This run uses the IHP SG13G2 PDK with a modified .lib file. The gates' delay, capacitance and power values were changed, so the results differ from those of the original IHP SG13G2. The other PDK files (.lef, .gds, wire RC) are unchanged.

## src/rtl/apu_regfile.sv

```systemverilog
// CPU-facing sound register file: decodes NR10-NR14, NR21-NR24 and NR50-NR52 and drives the
// pulse-channel fields and strobes directly from registers.
module apu_regfile (
  input  logic        clk,
  input  logic        rst_n,
  input  logic        wr_en,
  input  logic        rd_en,
  input  logic [7:0]  addr,
  input  logic [7:0]  wdata,
  output logic [7:0]  rdata,
  output logic        rd_valid,
  input  logic [3:0]  ch_active,
  input  logic        sq1_freqWb_en,
  input  logic [10:0] sq1_freqWb,
  output logic [2:0]  sq1_swpPd,
  output logic [2:0]  sq1_shift,
  output logic        sq1_negate,
  output logic [1:0]  sq1_duty,
  output logic [5:0]  sq1_lenLoad,
  output logic [3:0]  sq1_startVol,
  output logic        sq1_envAdd,
  output logic [2:0]  sq1_period,
  output logic [10:0] sq1_freq,
  output logic        sq1_lenEnable,
  output logic        sq1_trigger,
  output logic        sq1_lenStrobe,
  output logic [1:0]  sq2_duty,
  output logic [5:0]  sq2_lenLoad,
  output logic [3:0]  sq2_startVol,
  output logic        sq2_envAdd,
  output logic [2:0]  sq2_period,
  output logic [10:0] sq2_freq,
  output logic        sq2_lenEnable,
  output logic        sq2_trigger,
  output logic        sq2_lenStrobe,
  output logic [7:0]  nr50,
  output logic [7:0]  nr51,
  output logic        power
);

  localparam logic [7:0] AddrNr10 = 8'h10;
  localparam logic [7:0] AddrNr11 = 8'h11;
  localparam logic [7:0] AddrNr12 = 8'h12;
  localparam logic [7:0] AddrNr13 = 8'h13;
  localparam logic [7:0] AddrNr14 = 8'h14;
  localparam logic [7:0] AddrNr21 = 8'h16;
  localparam logic [7:0] AddrNr22 = 8'h17;
  localparam logic [7:0] AddrNr23 = 8'h18;
  localparam logic [7:0] AddrNr24 = 8'h19;
  localparam logic [7:0] AddrNr50 = 8'h24;
  localparam logic [7:0] AddrNr51 = 8'h25;
  localparam logic [7:0] AddrNr52 = 8'h26;

  typedef struct packed {
    logic [1:0]  duty;
    logic [5:0]  len_load;
    logic [3:0]  start_vol;
    logic        env_add;
    logic [2:0]  period;
    logic [10:0] freq;
    logic        len_en;
  } pulse_t;

  pulse_t      sq1_q, sq1_d, sq2_q, sq2_d;
  logic [6:0]  nr10_q, nr10_d;
  logic [7:0]  nr50_q, nr50_d, nr51_q, nr51_d;
  logic        power_q, power_d;
  logic        sq1_trig_q, sq1_trig_d, sq2_trig_q, sq2_trig_d;
  logic        sq1_lstb_q, sq1_lstb_d, sq2_lstb_q, sq2_lstb_d;
  logic [7:0]  rdata_q, rdata_d;
  logic        rd_valid_q;
  logic [7:0]  rd_mux;

  always_comb begin
    sq1_d      = sq1_q;
    sq2_d      = sq2_q;
    nr10_d     = nr10_q;
    nr50_d     = nr50_q;
    nr51_d     = nr51_q;
    power_d    = power_q;
    sq1_trig_d = 1'b0;
    sq2_trig_d = 1'b0;
    sq1_lstb_d = 1'b0;
    sq2_lstb_d = 1'b0;

    // Sweep write-back first so a same-cycle CPU write overrides only the bits it touches.
    if (power_q && sq1_freqWb_en) sq1_d.freq = sq1_freqWb;

    if (wr_en && (power_q || addr == AddrNr52)) begin
      case (addr)
        AddrNr10: nr10_d = wdata[6:0];
        AddrNr11: begin
          sq1_d.duty     = wdata[7:6];
          sq1_d.len_load = wdata[5:0];
          sq1_lstb_d     = 1'b1;
        end
        AddrNr12: {sq1_d.start_vol, sq1_d.env_add, sq1_d.period} = wdata;
        AddrNr13: sq1_d.freq[7:0] = wdata;
        AddrNr14: begin
          sq1_d.freq[10:8] = wdata[2:0];
          sq1_d.len_en     = wdata[6];
          sq1_trig_d       = wdata[7];
        end
        AddrNr21: begin
          sq2_d.duty     = wdata[7:6];
          sq2_d.len_load = wdata[5:0];
          sq2_lstb_d     = 1'b1;
        end
        AddrNr22: {sq2_d.start_vol, sq2_d.env_add, sq2_d.period} = wdata;
        AddrNr23: sq2_d.freq[7:0] = wdata;
        AddrNr24: begin
          sq2_d.freq[10:8] = wdata[2:0];
          sq2_d.len_en     = wdata[6];
          sq2_trig_d       = wdata[7];
        end
        AddrNr50: nr50_d = wdata;
        AddrNr51: nr51_d = wdata;
        AddrNr52: begin
          power_d = wdata[7];
          if (!wdata[7]) begin
            sq1_d  = '0;
            sq2_d  = '0;
            nr10_d = '0;
            nr50_d = '0;
            nr51_d = '0;
          end
        end
        default: ;
      endcase
    end
  end

  // Unreadable bits read back as 1.
  always_comb begin
    rd_mux = 8'hFF;
    case (addr)
      AddrNr10: rd_mux = {1'b1, nr10_q};
      AddrNr11: rd_mux = {sq1_q.duty, 6'h3F};
      AddrNr12: rd_mux = {sq1_q.start_vol, sq1_q.env_add, sq1_q.period};
      AddrNr13: rd_mux = 8'hFF;
      AddrNr14: rd_mux = {1'b1, sq1_q.len_en, 6'h3F};
      AddrNr21: rd_mux = {sq2_q.duty, 6'h3F};
      AddrNr22: rd_mux = {sq2_q.start_vol, sq2_q.env_add, sq2_q.period};
      AddrNr23: rd_mux = 8'hFF;
      AddrNr24: rd_mux = {1'b1, sq2_q.len_en, 6'h3F};
      AddrNr50: rd_mux = nr50_q;
      AddrNr51: rd_mux = nr51_q;
      AddrNr52: rd_mux = {power_q, 3'b111, ch_active};
      default:  rd_mux = 8'hFF;
    endcase
    rdata_d = rd_en ? rd_mux : rdata_q;
  end

  always_ff @(posedge clk or negedge rst_n) begin
    if (!rst_n) begin
      sq1_q      <= '0;
      sq2_q      <= '0;
      nr10_q     <= '0;
      nr50_q     <= '0;
      nr51_q     <= '0;
      power_q    <= 1'b0;
      sq1_trig_q <= 1'b0;
      sq2_trig_q <= 1'b0;
      sq1_lstb_q <= 1'b0;
      sq2_lstb_q <= 1'b0;
      rdata_q    <= '0;
      rd_valid_q <= 1'b0;
    end else begin
      sq1_q      <= sq1_d;
      sq2_q      <= sq2_d;
      nr10_q     <= nr10_d;
      nr50_q     <= nr50_d;
      nr51_q     <= nr51_d;
      power_q    <= power_d;
      sq1_trig_q <= sq1_trig_d;
      sq2_trig_q <= sq2_trig_d;
      sq1_lstb_q <= sq1_lstb_d;
      sq2_lstb_q <= sq2_lstb_d;
      rdata_q    <= rdata_d;
      rd_valid_q <= rd_en;
    end
  end

  assign rdata         = rdata_q;
  assign rd_valid      = rd_valid_q;
  assign sq1_swpPd     = nr10_q[6:4];
  assign sq1_negate    = nr10_q[3];
  assign sq1_shift     = nr10_q[2:0];
  assign sq1_duty      = sq1_q.duty;
  assign sq1_lenLoad   = sq1_q.len_load;
  assign sq1_startVol  = sq1_q.start_vol;
  assign sq1_envAdd    = sq1_q.env_add;
  assign sq1_period    = sq1_q.period;
  assign sq1_freq      = sq1_q.freq;
  assign sq1_lenEnable = sq1_q.len_en;
  assign sq1_trigger   = sq1_trig_q;
  assign sq1_lenStrobe = sq1_lstb_q;
  assign sq2_duty      = sq2_q.duty;
  assign sq2_lenLoad   = sq2_q.len_load;
  assign sq2_startVol  = sq2_q.start_vol;
  assign sq2_envAdd    = sq2_q.env_add;
  assign sq2_period    = sq2_q.period;
  assign sq2_freq      = sq2_q.freq;
  assign sq2_lenEnable = sq2_q.len_en;
  assign sq2_trigger   = sq2_trig_q;
  assign sq2_lenStrobe = sq2_lstb_q;
  assign nr50          = nr50_q;
  assign nr51          = nr51_q;
  assign power         = power_q;

endmodule
```

## config.mk

```make
export PLATFORM = ihp-sg13g2
export DESIGN_NAME = apu_regfile
export DESIGN_NICKNAME = d
export VERILOG_FILES = /design/src/rtl/apu_regfile.sv
export SDC_FILE = /design/constraint.sdc
export NUM_CORES = 1
export LEC_CHECK = 0
export ABC_AREA = 0
export BUFFER_PORTS_ARGS = -buffer_cell sg13g2_buf_2
export CORE_UTILIZATION = 25
export DETAILED_ROUTE_END_ITERATION = 12
export LIB_FILES = /design/modified/sg13g2_stdcell_typ_1p20V_25C.lib
export PLACE_DENSITY = 0.47
export SLEW_MARGIN = 10
export SYNTH_ARGS = -nofsm -noshare
export SYNTH_HDL_FRONTEND = slang
export SYNTH_SLANG_ARGS = --single-unit
```

## constraint.sdc

```tcl
create_clock -name clk -period 4.5 [get_ports clk]
set_clock_uncertainty 0.05 [all_clocks]
set_input_delay 0.225 -clock clk [delete_from_list [all_inputs] [get_ports clk]]
set_output_delay 0.225 -clock clk [all_outputs]
set_load 0.01 [all_outputs]
```

## ihp-sg13g2_excerpts/config.mk

```make
# Some lines of ihp-sg13g2/config.mk
# A value set with ?= is a default, which the design's own settings replace.
export DONT_USE_CELLS += \
sg13g2_lgcp_1 \
sg13g2_sighold \
sg13g2_slgcp_1 \
sg13g2_dfrbp_2
export IO_PLACER_V ?= Metal2
export IO_PLACER_H ?= Metal3
export CORE_MARGIN ?= 17.5
export PLACE_DENSITY ?= 0.65
export MIN_ROUTING_LAYER    ?= Metal2
export MAX_ROUTING_LAYER    ?= Metal5
```

## ihp-sg13g2_excerpts/tech.lef

```lef
# Some lines of ihp-sg13g2/lef/sg13g2_tech.lef
LAYER Metal2
  TYPE ROUTING ;
  DIRECTION VERTICAL ;
  PITCH 0.48 ;
  WIDTH 0.20 ;
END Metal2
LAYER Metal3
  TYPE ROUTING ;
  DIRECTION HORIZONTAL ;
  PITCH 0.42 ;
  WIDTH 0.20 ;
END Metal3
LAYER Metal4
  TYPE ROUTING ;
  DIRECTION VERTICAL ;
  PITCH 0.48 ;
  WIDTH 0.20 ;
END Metal4
LAYER Metal5
  TYPE ROUTING ;
  DIRECTION HORIZONTAL ;
  PITCH 0.42 ;
  WIDTH 0.20 ;
END Metal5
# Some lines of ihp-sg13g2/lef/sg13g2_stdcell.lef
SITE CoreSite
  CLASS CORE ;
  SIZE 0.48 BY 3.78 ;
END CoreSite
```

## ihp-sg13g2_excerpts/setRC.tcl

```tcl
# Some lines of ihp-sg13g2/setRC.tcl
# kohm/um and pF/um, for estimates until the routed wires are extracted.
set_layer_rc -layer Metal2 -resistance 2.53519E-03 -capacitance 1.69121E-04
set_layer_rc -layer Metal3 -resistance 1.54329E-03 -capacitance 1.82832E-04
set_layer_rc -layer Metal4 -resistance 6.31424E-04 -capacitance 1.66454E-04
set_layer_rc -layer Metal5 -resistance 6.84051E-04 -capacitance 8.57431E-05
set_wire_rc -signal -resistance 2.07259E-03 -capacitance 1.73072E-04
set_wire_rc -clock -resistance 2.48603E-03 -capacitance 1.44812E-04
```

## ihp-sg13g2_excerpts/modified/cells.lib

```liberty
/* modified .lib: these are not the original PDK's values */
/* Excerpt of the modified library that the flow read. It holds, for a selection of cell families,
   the type with the most total area after synthesis. It also covers part of the worst setup path
   after layout. Some of that path's arcs have their delay table, with only the index points near
   the path's slews and loads. Of an arc's conditions, only those that set its delay on the path are
   kept. Further tables are examples, with their first few index points only. Other cells,
   attributes and tables are omitted. */
/* /design/modified/sg13g2_stdcell_typ_1p20V_25C.lib (modified) */
library (sg13g2_stdcell_typ_1p20V_25C) {
  delay_model : table_lookup;
  capacitive_load_unit (1,pf);
  leakage_power_unit : "1pW";
  time_unit : "1ns";
  voltage_unit : "1V";
  input_threshold_pct_fall : 50;
  input_threshold_pct_rise : 50;
  nom_voltage : 1.2;
  output_threshold_pct_fall : 50;
  output_threshold_pct_rise : 50;
  slew_lower_threshold_pct_fall : 20;
  slew_lower_threshold_pct_rise : 20;
  slew_upper_threshold_pct_fall : 80;
  slew_upper_threshold_pct_rise : 80;
  power_lut_template (POWER_7x7ds1) {
    variable_1 : input_transition_time;
    variable_2 : total_output_net_capacitance;
  }
  lu_table_template (TIMING_DELAY_7x7ds1) {
    variable_1 : input_net_transition;
    variable_2 : total_output_net_capacitance;
  }
  power_lut_template (passive_POWER_7x1ds1) {
    variable_1 : input_transition_time;
  }
  cell (sg13g2_a21oi_1) {
    area : 9.072;
    cell_leakage_power : 160.268;
    pin (Y) {
      direction : "output";
      function : "!((A1*A2)+B1)";
      max_capacitance : 0.3;
    }
    pin (A1) {
      direction : "input";
      capacitance : 0.00232072;
    }
    pin (A2) {
      direction : "input";
      capacitance : 0.00234811;
    }
    pin (B1) {
      direction : "input";
      capacitance : 0.00221628;
    }
  }
  cell (sg13g2_a221oi_1) {
    area : 14.5152;
    pin (Y) {
      direction : "output";
      function : "!((A1*A2)+(B1*B2)+C1)";
      max_capacitance : 0.3;
      timing () {
        related_pin : "A2";
        timing_sense : negative_unate;
        timing_type : combinational;
        when : "(A1 * B1 * !B2 * !C1)";
        cell_rise (TIMING_DELAY_7x7ds1) {
          index_1 ("0.3294, 0.6408, 1.263");
          index_2 ("0.001, 0.0234, 0.039");
          values ( \
            "0.336381, 0.698106, 0.932076", \
            "0.405597, 0.817532, 1.06487", \
            "0.481824, 0.994585, 1.27607" \
          );
        }
      }
    }
    pin (A1) {
      direction : "input";
      capacitance : 0.00228424;
    }
    pin (A2) {
      direction : "input";
      capacitance : 0.0023119;
    }
    pin (B1) {
      direction : "input";
      capacitance : 0.00225189;
    }
    pin (B2) {
      direction : "input";
      capacitance : 0.00232585;
    }
    pin (C1) {
      direction : "input";
      capacitance : 0.00219904;
    }
  }
  cell (sg13g2_and2_1) {
    area : 9.072;
    cell_leakage_power : 173.389;
    pin (X) {
      direction : "output";
      function : "(A*B)";
      max_capacitance : 0.3;
      timing () {
        related_pin : "A";
        timing_sense : positive_unate;
        timing_type : combinational;
        cell_rise (TIMING_DELAY_7x7ds1) {
          index_1 ("0.0186, 0.0966");
          index_2 ("0.001, 0.0234, 0.039");
          values ( \
            "0.114032, 0.232341, 0.30751", \
            "0.169398, 0.289381, 0.36442" \
          );
        }
      }
    }
    pin (A) {
      direction : "input";
      capacitance : 0.00216118;
    }
    pin (B) {
      direction : "input";
      capacitance : 0.0021557;
    }
  }
  cell (sg13g2_buf_1) {
    area : 7.2576;
    cell_leakage_power : 156.65;
    pin (X) {
      direction : "output";
      function : "A";
      max_capacitance : 0.3;
    }
    pin (A) {
      direction : "input";
      capacitance : 0.00190125;
    }
  }
  cell (sg13g2_buf_2) {
    area : 9.072;
    pin (X) {
      direction : "output";
      function : "A";
      max_capacitance : 0.6;
      timing () {
        related_pin : "A";
        timing_sense : positive_unate;
        timing_type : combinational;
        cell_rise (TIMING_DELAY_7x7ds1) {
          index_1 ("0.0186, 0.0966");
          index_2 ("0.001, 0.0468");
          values ( \
            "0.0768136, 0.172897", \
            "0.128107, 0.225671" \
          );
        }
      }
    }
    pin (A) {
      direction : "input";
      capacitance : 0.00220018;
    }
  }
  cell (sg13g2_dfrbpq_1) {
    area : 48.9888;
    cell_leakage_power : 597.304;
    pin (Q) {
      direction : "output";
      function : "IQ";
      max_capacitance : 0.3;
      timing () {
        related_pin : "CLK";
        timing_sense : non_unate;
        timing_type : rising_edge;
        cell_rise (TIMING_DELAY_7x7ds1) {
          index_1 ("0.0186, 0.0966");
          index_2 ("0.001, 0.0234");
          values ( \
            "0.171943, 0.243712", \
            "0.213271, 0.285672" \
          );
        }
      }
    }
    pin (CLK) {
      direction : "input";
      capacitance : 0.00232653;
      internal_power () {
        rise_power (passive_POWER_7x1ds1) {
          index_1 ("0.0186, 0.0966");
          values ( \
            "0.00872697, 0.0084218" \
          );
        }
      }
    }
    pin (D) {
      direction : "input";
      capacitance : 0.00119248;
    }
    pin (RESET_B) {
      direction : "input";
      capacitance : 0.00427279;
    }
    ff (IQ,IQN) {
      clear : "RESET_B'";
      clocked_on : "CLK";
      next_state : "D";
    }
  }
  cell (sg13g2_inv_1) {
    area : 5.4432;
    cell_leakage_power : 59.223;
    pin (Y) {
      direction : "output";
      function : "!(A)";
      max_capacitance : 0.3;
      timing () {
        related_pin : "A";
        timing_sense : negative_unate;
        timing_type : combinational;
        cell_rise (TIMING_DELAY_7x7ds1) {
          index_1 ("0.0186, 0.0966");
          index_2 ("0.001, 0.0234, 0.039");
          values ( \
            "0.0308471, 0.127345, 0.192206", \
            "0.0597501, 0.191068, 0.258513" \
          );
        }
      }
    }
    pin (A) {
      direction : "input";
      capacitance : 0.00240866;
    }
  }
  cell (sg13g2_mux2_1) {
    area : 18.144;
    cell_leakage_power : 352.265;
    pin (X) {
      direction : "output";
      function : "(!S*A0)+(S*A1)";
      max_capacitance : 0.3;
      timing () {
        related_pin : "S";
        timing_sense : positive_unate;
        timing_type : combinational;
        when : "(!A0 * A1)";
        cell_fall (TIMING_DELAY_7x7ds1) {
          index_1 ("0.6408, 1.263, 2.5074");
          index_2 ("0.001, 0.0234");
          values ( \
            "0.375554, 0.495456", \
            "0.473908, 0.611343", \
            "0.608428, 0.772983" \
          );
        }
      }
      internal_power () {
        related_pin : "S";
        rise_power (POWER_7x7ds1) {
          index_1 ("0.0186, 0.0966");
          index_2 ("0.001, 0.0234, 0.039");
          values ( \
            "0.00689835, 0.0071876, 0.0072085", \
            "0.00682893, 0.00710351, 0.0071479" \
          );
        }
      }
    }
    pin (A0) {
      direction : "input";
      capacitance : 0.00230786;
    }
    pin (A1) {
      direction : "input";
      capacitance : 0.00239423;
    }
    pin (S) {
      direction : "input";
      capacitance : 0.00419176;
    }
  }
  cell (sg13g2_nand2_1) {
    area : 7.2576;
    cell_leakage_power : 92.62;
    pin (Y) {
      direction : "output";
      function : "!(A*B)";
      max_capacitance : 0.3;
    }
    pin (A) {
      direction : "input";
      capacitance : 0.0031168;
    }
    pin (B) {
      direction : "input";
      capacitance : 0.00321637;
    }
  }
  cell (sg13g2_nand3_1) {
    area : 9.072;
    pin (Y) {
      direction : "output";
      function : "!(A*B*C)";
      max_capacitance : 0.3;
      timing () {
        related_pin : "B";
        timing_sense : negative_unate;
        timing_type : combinational;
        cell_fall (TIMING_DELAY_7x7ds1) {
          index_1 ("0.3294, 0.6408");
          index_2 ("0.039, 0.0648, 0.108");
          values ( \
            "0.682282, 0.946007, 1.37576", \
            "0.854244, 1.14532, 1.59514" \
          );
        }
      }
    }
    pin (A) {
      direction : "input";
      capacitance : 0.00311015;
    }
    pin (B) {
      direction : "input";
      capacitance : 0.00325025;
    }
    pin (C) {
      direction : "input";
      capacitance : 0.0032175;
    }
  }
  cell (sg13g2_nor2_1) {
    area : 7.2576;
    cell_leakage_power : 143.458;
    pin (Y) {
      direction : "output";
      function : "!(A+B)";
      max_capacitance : 0.3;
    }
    pin (A) {
      direction : "input";
      capacitance : 0.00237173;
    }
    pin (B) {
      direction : "input";
      capacitance : 0.00227687;
    }
  }
  cell (sg13g2_nor2b_1) {
    area : 9.072;
    pin (Y) {
      direction : "output";
      function : "!(A+!B_N)";
      max_capacitance : 0.3;
      timing () {
        related_pin : "B_N";
        timing_sense : positive_unate;
        timing_type : combinational;
        cell_rise (TIMING_DELAY_7x7ds1) {
          index_1 ("0.0186, 0.0966, 0.174");
          index_2 ("0.001, 0.0234, 0.039");
          values ( \
            "0.143062, 0.404366, 0.583058", \
            "0.209804, 0.4716, 0.650841", \
            "0.252708, 0.514865, 0.69404" \
          );
        }
      }
    }
    pin (A) {
      direction : "input";
      capacitance : 0.00228031;
    }
    pin (B_N) {
      direction : "input";
      capacitance : 0.00176743;
    }
  }
  cell (sg13g2_o21ai_1) {
    area : 9.072;
    cell_leakage_power : 149.435;
    pin (Y) {
      direction : "output";
      function : "!((A1+A2)*B1)";
      max_capacitance : 0.3;
      timing () {
        related_pin : "A1";
        timing_sense : negative_unate;
        timing_type : combinational;
        cell_rise (TIMING_DELAY_7x7ds1) {
          index_1 ("0.0186, 0.0966, 0.174");
          index_2 ("0.001, 0.0234, 0.039");
          values ( \
            "0.133683, 0.447254, 0.661968", \
            "0.190697, 0.512064, 0.727344", \
            "0.227768, 0.56753, 0.783598" \
          );
        }
      }
      internal_power () {
        related_pin : "B1";
        rise_power (POWER_7x7ds1) {
          index_1 ("0.0186, 0.0966, 0.174");
          index_2 ("0.001, 0.0234, 0.039");
          values ( \
            "0.00150174, 0.00195714, 0.00195038", \
            "0.00136574, 0.00174785, 0.0017824", \
            "0.00149723, 0.00161957, 0.00174049" \
          );
        }
      }
    }
    pin (A1) {
      direction : "input";
      capacitance : 0.00259609;
    }
    pin (A2) {
      direction : "input";
      capacitance : 0.00257226;
    }
    pin (B1) {
      direction : "input";
      capacitance : 0.00247142;
    }
  }
  cell (sg13g2_or3_1) {
    area : 12.7008;
    cell_leakage_power : 158.5;
    pin (X) {
      direction : "output";
      function : "(A+B+C)";
      max_capacitance : 0.3;
      timing () {
        related_pin : "A";
        timing_sense : positive_unate;
        timing_type : combinational;
        cell_rise (TIMING_DELAY_7x7ds1) {
          index_1 ("0.0186, 0.0966, 0.174");
          index_2 ("0.001, 0.0234, 0.039");
          values ( \
            "0.129113, 0.264394, 0.351814", \
            "0.210884, 0.346954, 0.434294", \
            "0.266478, 0.404732, 0.491996" \
          );
        }
      }
    }
    pin (A) {
      direction : "input";
      capacitance : 0.00233481;
    }
    pin (B) {
      direction : "input";
      capacitance : 0.00227487;
    }
    pin (C) {
      direction : "input";
      capacitance : 0.00216277;
    }
  }
}
```

(results with the modified .lib)
### Cells and area after synthesis, for the excerpt's cell types

Instances and area:

| cell type | count | total area (µm²) |
|---|---|---|
| dfrbpq_1 | 93 | 4,556.0 |
| mux2_1 | 54 | 979.8 |
| o21ai_1 | 41 | 372.0 |
| nand2_1 | 49 | 355.6 |
| a21oi_1 | 27 | 244.9 |
| buf_1 | 30 | 217.7 |
| nor2_1 | 29 | 210.5 |
| and2_1 | 22 | 199.6 |
| inv_1 | 26 | 141.5 |
| a221oi_1 | 7 | 101.6 |
| nand3_1 | 11 | 99.8 |
| buf_2 | 4 | 36.3 |
| nor2b_1 | 4 | 36.3 |
| or3_1 | 1 | 12.7 |
| types not in the excerpt (13) | 50 | 550.8 |
| all cells | 448 | 8,115.1 |

### Slew, load and delay along the final worst setup path

With extracted wires. A load is pins plus wire; the timer also models wire resistance, so a delay can differ from the table's value at that load.

| start of the path | value |
|---|---|
| kind | input -> register |
| arrival at the input port | 0.2250 ns |

Arcs:

| cell type | timing arc | edges | wire delay to the input (ns) | input slew (ns) | fanout | load (pF) | cell delay (ns) |
|---|---|---|---|---|---|---|---|
| buf_2 | A to X | rise to rise | 0.0000 | 0.0001 | 2 | 0.0056 | 0.0743 |
| nor2b_1 | B_N to Y | rise to rise | 0.0000 | 0.0309 | 7 | 0.0328 | 0.5223 |
| nand4_1 | D to Y | rise to fall | 0.0006 | 0.5578 | 4 | 0.0144 | 0.5205 |
| a221oi_1 | A2 to Y | fall to rise | 0.0002 | 0.4055 | 5 | 0.0222 | 0.7076 |
| nand3_1 | B to Y | rise to fall | 0.0002 | 0.6050 | 8 | 0.0511 | 0.9678 |
| mux2_1 | S to X | fall to fall | 0.0020 | 0.8117 | 1 | 0.0019 | 0.4074 |

| end of the path | value |
|---|---|
| arrival | 3.4279 ns |
| data required time | 4.6983 ns |
| setup slack | 1.2704 ns |

(results with the modified .lib)
==> impl_metrics.yaml <==
logic_synthesis:
  synth-seq-area-share_pct: 56.1
  synthesis.area_um2: 8120
  syn_inst: 448
  ys_ff_latch: 93
  synth_nets: 484
  syn_area_per_cell_um2: 18.1
  synth_cell_type_count: 27
  ys.warnings.count: 1
timing:
  final.setup.tns_ns: 0
  final_hold_viol_count: 0
  setup_viol: 0
  period_share_pct: 71.8
  rsz0062_at_grt: "false"
  fmax_ghz: 0.310
  final-max-slew-violation-count: 0
  slew_headroom_pct: 62.8
  worstMarginPinSlew_ns: 0.933
  period_minus_slack_ns: 3.23
  drv_fanout: 1
finish:
  fin_util_pct: 31.5
  num_antenna_cells: 0
  final_layout_size_suffix_gt1_share_pct: 24.8
  layout_commonest_cell: "buf_2"
  final_cell_mix: "buf_2 (128), dfrbpq_1 (93), mux2_1 (54)"
  fill_cells: 2115
  areaGrowthSynthToFinish_pct: 23.9
  final_nets: 635
global_routing:
  grt_pass1_vias: 4022
  antenna_found_initial: 0
  grt_pass1_wl_um: 32000
  track_usage_pct: 6.38
  grt_start_max_net_pins: 17
  overflow: 0
drt:
  dr.pass1.iters: 4
  drt-initial-drc-count: 176
  vias_per_cell: 6.29
  drc: 0
  ant_nets: 0
  vias: 3772
  wl_per_cell_um: 37.0
  drt-total-wl_um: 22200
setup_path:
  critical-path-top-delay-family: "simple AND/OR/NAND/NOR gates"
  critPathMaxFanout: 8
  crit_chain: "buf_2, nor2b_1, nand4_1, a221oi_1, nand3_1, mux2_1"
  cp-end-kind: "flip-flop"
  reg2reg_depth: 4
  crit_slowest_cell: "nand3_1"
  regToRegSetupSlack_ns: 2.08
  cp.buffers_inverters: 1
  critical_path_cell_count: 6
  reg2reg_to: "sq2_startVol[0]"
  endpoint: "sq2_startVol[0]"
  timing.setup.critical_path_class: "in -> reg"
  crit_arrival_ns: 3.43
  max_stage_delay_ns: 0.97
  reg2reg_from: "power"
  cp.required_ns: 4.70
  crit_path_start: "addr[1]"
  cp-start-kind: "primary input"
floorplanning:
  pin_count: 129
  die_area_um2: 46300
  core_area_um2: 31900
  initial_core_util_pct: 25.4
  fp-row-count: 47
  die_y_um: 215
  nWellTaps: 0
  die-width_um: 215
clocking:
  cts_tree: "built"
  cts_num_sinks: 93
  cts.clk_slew.worst_paths_ns: 0.04
  ctsResizeCount: 0
  cts_root_buf: "buf_8"
  cts_hold_buf: 0
  cts_buffer_depth: 2
  postCtsSetupRepairBufs: 0
  clkLatencyLatePin_ns: 0.39
  ctsHtreeMaxLevel: 4
  cts_buffers: 17
place:
  place_congestion: 0.491
  dp_hpwl_um: 18000
  port_buffers: 128
power_and_ir_drop:
  powerDensity_nw_per_um2: 166
  leakagePower_nw: 1440
  ir_worst_vdd_mv: 5.63
min_path:
  holdCritPathClass: "in -> async"
outcome:
  outcome: "finished, violations left"
  failed_checks: "max-fanout violations"
run:
  cap_violations: 0
-- final cells by class --
class	instances	area, µm²	share of cell area (%)
sequential	93	4560	45.3
clock inverter	3	16.3	0.162
timing repair buffer	167	1440	14.4
clock buffer	17	749	7.45
multi-input combinational	293	3140	31.2
inverter	27	149	1.48
-- cell usage after synthesis --
cell | instances | share of area, %
and2_1 | 22 | 2.5
nand2_1 | 49 | 4.4
dfrbpq_1 | 93 | 56
a21o_1 | 2 | 0.31
and3_1 | 3 | 0.47
inv_2 | 1 | 0.089
nor2_1 | 29 | 2.6
nor2b_1 | 4 | 0.45
nor3_2 | 1 | 0.20
nand4_1 | 3 | 0.40
inv_1 | 26 | 1.7
nor4_1 | 2 | 0.27
a221oi_1 | 7 | 1.3
nand3b_1 | 1 | 0.16
buf_4 | 1 | 0.18
and4_1 | 3 | 0.54
nor3_1 | 8 | 0.89
a22oi_1 | 20 | 2.7
nand2_2 | 2 | 0.27
a21oi_1 | 27 | 3.0
nand2b_1 | 3 | 0.34
buf_1 | 30 | 2.7
or3_1 | 1 | 0.16
nand3_1 | 11 | 1.2
mux2_1 | 54 | 12
o21ai_1 | 41 | 4.6
buf_2 | 4 | 0.45
-- layer usage --
layer   vias up  wire length [µm]  global-route usage, %  share of wire [%]
Metal5        -                 3                      0              0.014
Metal3       66             10100                   10.5                 46
Metal2     1784             11700                   15.5                 53
Metal4        2               352                      0                1.6
Metal1     1920                 -                      -                  -
-- worst reg2reg max path: stages (launching register included) --
cell and delay, ns:
dfrbpq_1 0.22, inv_1 0.10, a221oi_1 0.54, nand3_1 0.97, mux2_1 0.41
-- cell families (layout without fill, tap and decap cells) --
kind of cell / Yosys count / count (layout) / share of synthesized area (%)
AO/OA/AOI/OAI: 97 / 97 / 11.8
buffers and inverters: 62 / 214 / 5.14
AND/OR/NAND/NOR: 142 / 142 / 14.8
flip-flops: 93 / 93 / 56.1
multiplexers: 54 / 54 / 12.1
-- report_power, final --
part           switching [W]  internal [W]  total [W]
sequential         0.0000117      0.000909   0.000921
clock               0.000222      0.000419   0.000642
combinational      0.0000666     0.0000403   0.000107
total               0.000300       0.00137    0.00167
-- registers in the layout (all words and copies together), names as in the netlist, 2 cells and up --
name          cells
sq2_period        3
nr51              8
sq2_startVol      4
sq2_freq         11
nr10_q            7
sq1_freq         11
sq1_duty          2
sq1_period        3
sq2_duty          2
sq1_startVol      4
rdata             8
sq2_lenLoad       6
sq1_lenLoad       6
nr50              8
-- metrics by stage --
step	power, W	instance area, µm²	worst slack [ns]	hold WS, ns	cells
after floorplan	0.000975	8120	2.06	0.210	448
after global placement	0.00104	9290	0.979	0.322	580
after detailed placement	0.00104	9290	0.908	0.322	580
after CTS	0.00168	10100	1.31	0.0266	600
after global routing	0.00173	10100	0.877	0.00641	600
final	0.00167	10100	1.27	0.0192	600
-- how the worst min path moves through the flow --
| stage | start | endpoint | slack (ns) | cells past startpoint |
|---|---|---|---|---|
| floorplan | rd_en | rd_valid | 0.21 | 0 |
| global placement | sq2_lenLoad[0] | sq2_lenLoad[0] | 0.32 | 2 |
| detailed placement | sq2_lenLoad[4] | sq2_lenLoad[4] | 0.32 | 2 |
| CTS | rst_n | rdata[3] | 0.03 | 1 |
| global route | rst_n | rd_valid | 0.006 | 1 |
| finish | rst_n | rdata[3] | 0.02 | 1 |
No activity file was read; power rests on OpenSTA's default activity.
